File: src/rtl/sipo_pkg.sv
`default_nettype none
// +--------------------------------------------------------------------------+
// | Module      : sipo_pkg                                                   |
// | Description : Shared constants and types for the SIPO shift register:    |
// |               default word width, bit-counter width helper and the       |
// |               cnt_t type sized for the default width.                    |
// | Revision    : 1.0  initial release                                       |
// +--------------------------------------------------------------------------+
package sipo_pkg;

  localparam int SIPO_WIDTH_DEFAULT = 4;

  // Counter must hold 0..WIDTH-1; sized with WIDTH+1 so that WIDTH itself
  // would also fit, keeping the port width identical to the documented one.
  function automatic int cnt_width(input int width);
    return $clog2(width + 1);
  endfunction

  localparam int SIPO_CNT_W_DEFAULT = $clog2(SIPO_WIDTH_DEFAULT + 1);

  typedef logic [SIPO_CNT_W_DEFAULT-1:0] cnt_t;

endpackage
`default_nettype wire

File: src/rtl/sipo_bit_counter.sv
`default_nettype none
// +--------------------------------------------------------------------------+
// | Module      : sipo_bit_counter                                           |
// | Description : Modulo-WIDTH counter with enable. Counts enabled edges and |
// |               emits a registered one-cycle wrap pulse on the edge that   |
// |               takes the count from WIDTH-1 back to 0.                    |
// | Ports       : clk   - rising-edge clock                                  |
// |               rst_n - asynchronous active-low reset                      |
// |               en    - count enable                                       |
// |               count - current count, 0..WIDTH-1 (registered)             |
// |               wrap  - one-cycle pulse after the wrapping edge            |
// | Revision    : 1.0  initial release                                       |
// +--------------------------------------------------------------------------+
module sipo_bit_counter
  import sipo_pkg::*;
#(
  parameter int WIDTH = SIPO_WIDTH_DEFAULT,
  parameter int CNT_W = cnt_width(WIDTH)
) (
  input  logic             clk,
  input  logic             rst_n,
  input  logic             en,
  output logic [CNT_W-1:0] count,
  output logic             wrap
);

  localparam logic [CNT_W-1:0] C_LAST_CNT = CNT_W'(WIDTH - 1);
  localparam logic [CNT_W-1:0] C_ONE      = CNT_W'(1);

  logic [CNT_W-1:0] count_q;
  logic [CNT_W-1:0] count_d;
  logic             wrap_q;
  logic             wrap_d;

  always_comb begin
    count_d = count_q;
    wrap_d  = 1'b0;
    if (en) begin
      if (count_q == C_LAST_CNT) begin
        count_d = '0;
        wrap_d  = 1'b1;
      end else begin
        count_d = count_q + C_ONE;
      end
    end
  end

  always_ff @(posedge clk or negedge rst_n) begin
    if (!rst_n) begin
      count_q <= '0;
      wrap_q  <= 1'b0;
    end else begin
      count_q <= count_d;
      wrap_q  <= wrap_d;
    end
  end

  assign count = count_q;
  assign wrap  = wrap_q;

endmodule
`default_nettype wire

File: src/rtl/sipo_shift_reg.sv
`default_nettype none
// +--------------------------------------------------------------------------+
// | Module      : sipo_shift_reg                                             |
// | Description : Serial-in/parallel-out shift register. On every clock with |
// |               load high the serial bit enters out[0] and older bits move |
// |               toward the MSB. A frame pulse marks each completed         |
// |               WIDTH-bit word. All outputs are registered.                |
// | Ports       : clk     - rising-edge clock                                |
// |               rst_n   - asynchronous active-low reset                    |
// |               load    - shift enable (1 = capture cnst, 0 = hold)        |
// |               cnst    - serial data input                                |
// |               out     - parallel register contents [WIDTH-1:0]           |
// |               bit_cnt - bits captured in the current word                |
// |               frame   - one-cycle pulse after the WIDTH-th bit           |
// |               parity  - XOR of out (only with SIPO_PARITY_EN defined)    |
// | Options     : SIPO_PARITY_EN - adds the registered parity output port.   |
// | Revision    : 1.0  initial release                                       |
// +--------------------------------------------------------------------------+
module sipo_shift_reg
  import sipo_pkg::*;
#(
  parameter int WIDTH = SIPO_WIDTH_DEFAULT
) (
  input  logic                        clk,
  input  logic                        rst_n,
  input  logic                        load,
  input  logic                        cnst,
  output logic [WIDTH-1:0]            out,
  output logic [cnt_width(WIDTH)-1:0] bit_cnt,
  output logic                        frame
`ifdef SIPO_PARITY_EN
  ,
  output logic                        parity
`endif
);

  localparam int CNT_W = cnt_width(WIDTH);

  logic [WIDTH-1:0] out_q;
  logic [WIDTH-1:0] out_d;

  // New bit enters at the LSB; out[WIDTH-1] is the oldest bit and is dropped.
  always_comb begin
    out_d = out_q;
    if (load) begin
      out_d = {out_q[WIDTH-2:0], cnst};
    end
  end

  always_ff @(posedge clk or negedge rst_n) begin
    if (!rst_n) begin
      out_q <= '0;
    end else begin
      out_q <= out_d;
    end
  end

  assign out = out_q;

  sipo_bit_counter #(
    .WIDTH (WIDTH),
    .CNT_W (CNT_W)
  ) u_bit_counter (
    .clk   (clk),
    .rst_n (rst_n),
    .en    (load),
    .count (bit_cnt),
    .wrap  (frame)
  );

`ifdef SIPO_PARITY_EN
  logic parity_q;
  logic parity_d;

  // Computed from the next register value so parity tracks out in the same
  // cycle rather than lagging it by one shift.
  always_comb begin
    parity_d = parity_q;
    if (load) begin
      parity_d = ^out_d;
    end
  end

  always_ff @(posedge clk or negedge rst_n) begin
    if (!rst_n) begin
      parity_q <= 1'b0;
    end else begin
      parity_q <= parity_d;
    end
  end

  assign parity = parity_q;
`endif

endmodule
`default_nettype wire

File: config.mk
export PLATFORM = ihp-sg13g2
export DESIGN_NAME = sipo_shift_reg
export DESIGN_NICKNAME = d
export VERILOG_FILES = /design/src/rtl/sipo_pkg.sv /design/src/rtl/sipo_bit_counter.sv /design/src/rtl/sipo_shift_reg.sv
export SDC_FILE = /design/constraint.sdc
export NUM_CORES = 1
export LEC_CHECK = 0
export ABC_AREA = 1
export BUFFER_PORTS_ARGS = -buffer_cell sg13g2_buf_4
export CORE_AREA = 25 25 88 91
export DETAILED_ROUTE_END_ITERATION = 8
export DIE_AREA = 0 0 113 116
export GPL_ROUTABILITY_DRIVEN = 0
export PLACE_DENSITY = 0.32
export SYNTH_ARGS = -nofsm -noshare
export SYNTH_HDL_FRONTEND = slang
export SYNTH_SLANG_ARGS = --single-unit
File: constraint.sdc
create_clock -name clk -period 0.8 [get_ports clk]
set_clock_uncertainty 0.05 [all_clocks]
set_input_delay 0.12 -clock clk [delete_from_list [all_inputs] [get_ports clk]]
set_output_delay 0.12 -clock clk [all_outputs]
set_load 0.01 [all_outputs]
==> results.sh <==
export IMPL_cts_resized=0
export IMPL_status="finished, final reports clean"
export IMPL_slew_headroom=0.9647
export IMPL_grt_max_degree=9
export IMPL_layout_commonest_cell="buf_4"
export IMPL_drc=0
export IMPL_cts_tree="built"
export IMPL_fin_nets=48
export IMPL_hold_violations=0
export IMPL_cp_slowest_cell="dfrbpq_1"
export IMPL_cts_sinks=8
export IMPL_drt_first_pass_iters=4
export IMPL_maxCapViolCount=0
export IMPL_die_area_mm2=0.01311
export IMPL_tightest_slew_ps=88.44
export IMPL_netlist_area_um2=567.9
export IMPL_drv_fanout=0
export IMPL_crit_chain="buf_4"
export IMPL_synth_area_leaders="dfrbpq_1, o21ai_1, buf_8"
export IMPL_holdWs_ps=79.49
export IMPL_setup_viol=0
export IMPL_critPathLaunchType="register"
export IMPL_hp_class="in2reg"
export IMPL_start_util=0.1416
export IMPL_clock_fmax_mhz=1516
export IMPL_cpPeakStageDelay_ps=220
export IMPL_yosys_area_top_type_share=0.6901
export IMPL_yosys_cell_types_count=12
export IMPL_h_tree_depth=1
export IMPL_final_util=0.1860
export IMPL_peakVddDrop_mv=7.206
export IMPL_grt_pass1_vias=214
export IMPL_core_area_mm2=0.004010
export IMPL_overflow=0
export IMPL_path_buf_inv=1
export IMPL_synth_seq_area_share=0.6901
export IMPL_placementRows=17
export IMPL_maxSlewViolCount=0
export IMPL_wl_um=1082
export IMPL_synth_warning_count=1
export IMPL_power_density_mw_per_mm2=1419
export IMPL_grt_use_total=0.01307
export IMPL_cts_buffers=3
export IMPL_critPathRequiredTime_ps=630
export IMPL_holdBufCountCts=0
export IMPL_drive_gt1_frac=0.3571
export IMPL_cts_buffer_depth=2
export IMPL_post_route_period_util=0.8246
export IMPL_via_count=205
export IMPL_clk_latency_ps=150
export IMPL_period_needed_ps=659.7
export IMPL_cp_max_fo=3
export IMPL_syn_nets=31
export IMPL_postRouteAntennaNets=0
export IMPL_syn_inst=27
export IMPL_grt_pass1_wl_um=1584
export IMPL_n_tap_cell=0
export IMPL_path_class="reg2out"
export IMPL_viasPerCell=4.881
export IMPL_routedWlPerCell_um=25.76
export IMPL_mostFrequentLayoutCells="buf_4, dfrbpq_1, inv_1"
export IMPL_postCtsSetupRepairBufs=0
export IMPL_endpoint_kind="primary output"
export IMPL_cp_top_family="flip-flops"
export IMPL_ys_ff_latch=8
export IMPL_root_buffer="buf_2"
export IMPL_avgSynthCellArea_um2=21.03
export IMPL_synth_area_leader_cell="dfrbpq_1"
export IMPL_drt_iter0_markers=3
export IMPL_fp_dieW_um=113
export IMPL_dp_hpwl_um=877.6
export IMPL_diodes=0
export IMPL_p_leak_uw=0.2071
export IMPL_antenna_found_initial=0
export IMPL_ioPinCount=12
export IMPL_dieHeight_um=116
export IMPL_io_buffers=11
export IMPL_rsz0062_at_grt="no"
export IMPL_finalSetupTns_ps=0
export IMPL_path_clk_slew_ps=50
export IMPL_syn_to_final_growth_pct=31.31
export IMPL_worstPathArrival_ps=490
[kinds of logic (layout without fill, tap and decap cells)]
group	count (synthesis)	after routing	share of synthesized area
xor+xnor	2	2	0.05112
compound gates	4	4	0.06390
buf+inv	5	20	0.07987
flops	8	8	0.6901
simple gates	8	8	0.1150
[layer usage]
metal | global-route usage | vias up | routed length, um
Metal1 | - | 122 | -
Metal2 | 0.01969 | 83 | 375
Metal3 | 0.03108 | 0 | 707
Metal4 | 0 | 0 | 0
Metal5 | 0 | - | 0
[path summary, 6_finish.rpt]
check | from | end | slack, ps | depth (start not counted)
worst min register to register | u_bit_counter.count[2] | u_bit_counter.wrap | 230 | 1
worst max register to register | u_bit_counter.count[0] | u_bit_counter.wrap | 230 | 2
worst min-delay path | cnst | out[0] | 80 | 3
min in group asynchronous | rst_n | out[3] | 130 | 1
worst max-delay path | u_bit_counter.count[0] | bit_cnt[0] | 140 | 1
max in group asynchronous | rst_n | u_bit_counter.count[2] | 540 | 1
[final cells by class]
cell class,count,area (um2)
Sequential cell,8,391.9
Timing Repair Buffer,13,174.2
Multi-Input combinational cell,14,130.6
Clock buffer,3,27.22
Fill cell,291,3264
Inverter,4,21.77
[sequential cells by signal (all words and copies together), names as in the netlist]
signal and cells:
out 4, u_bit_counter.count 3, u_bit_counter.wrap 1
[through the flow]
step / power (uW) / area [um2] / std cells / setup slack (ps)
global route: 1110 / 745.7 / 42 / 102.2
floorplan: 779.2 / 567.9 / 27 / 256.2
CTS: 1076 / 745.7 / 42 / 125.2
global placement: 920.1 / 718.5 / 39 / 212.3
detailed placement: 919.7 / 718.5 / 39 / 216.8
finish: 1058 / 745.7 / 42 / 140.3
[power by group]
part           switching [uW]  total (uW)  internal, uW
registers                44.0         697           653
logic                    84.8         207           122
clock network            79.8         154          74.0
[Yosys cell counts]
cell type / n
nand2_2: 1
o21ai_1: 3
buf_8: 1
xnor2_1: 1
nor3_1: 1
xor2_1: 1
inv_1: 4
dfrbpq_1: 8
nand2_1: 3
nor2b_1: 1
nor2_1: 2
a21oi_1: 1
(Power assumes the default switching activity.)
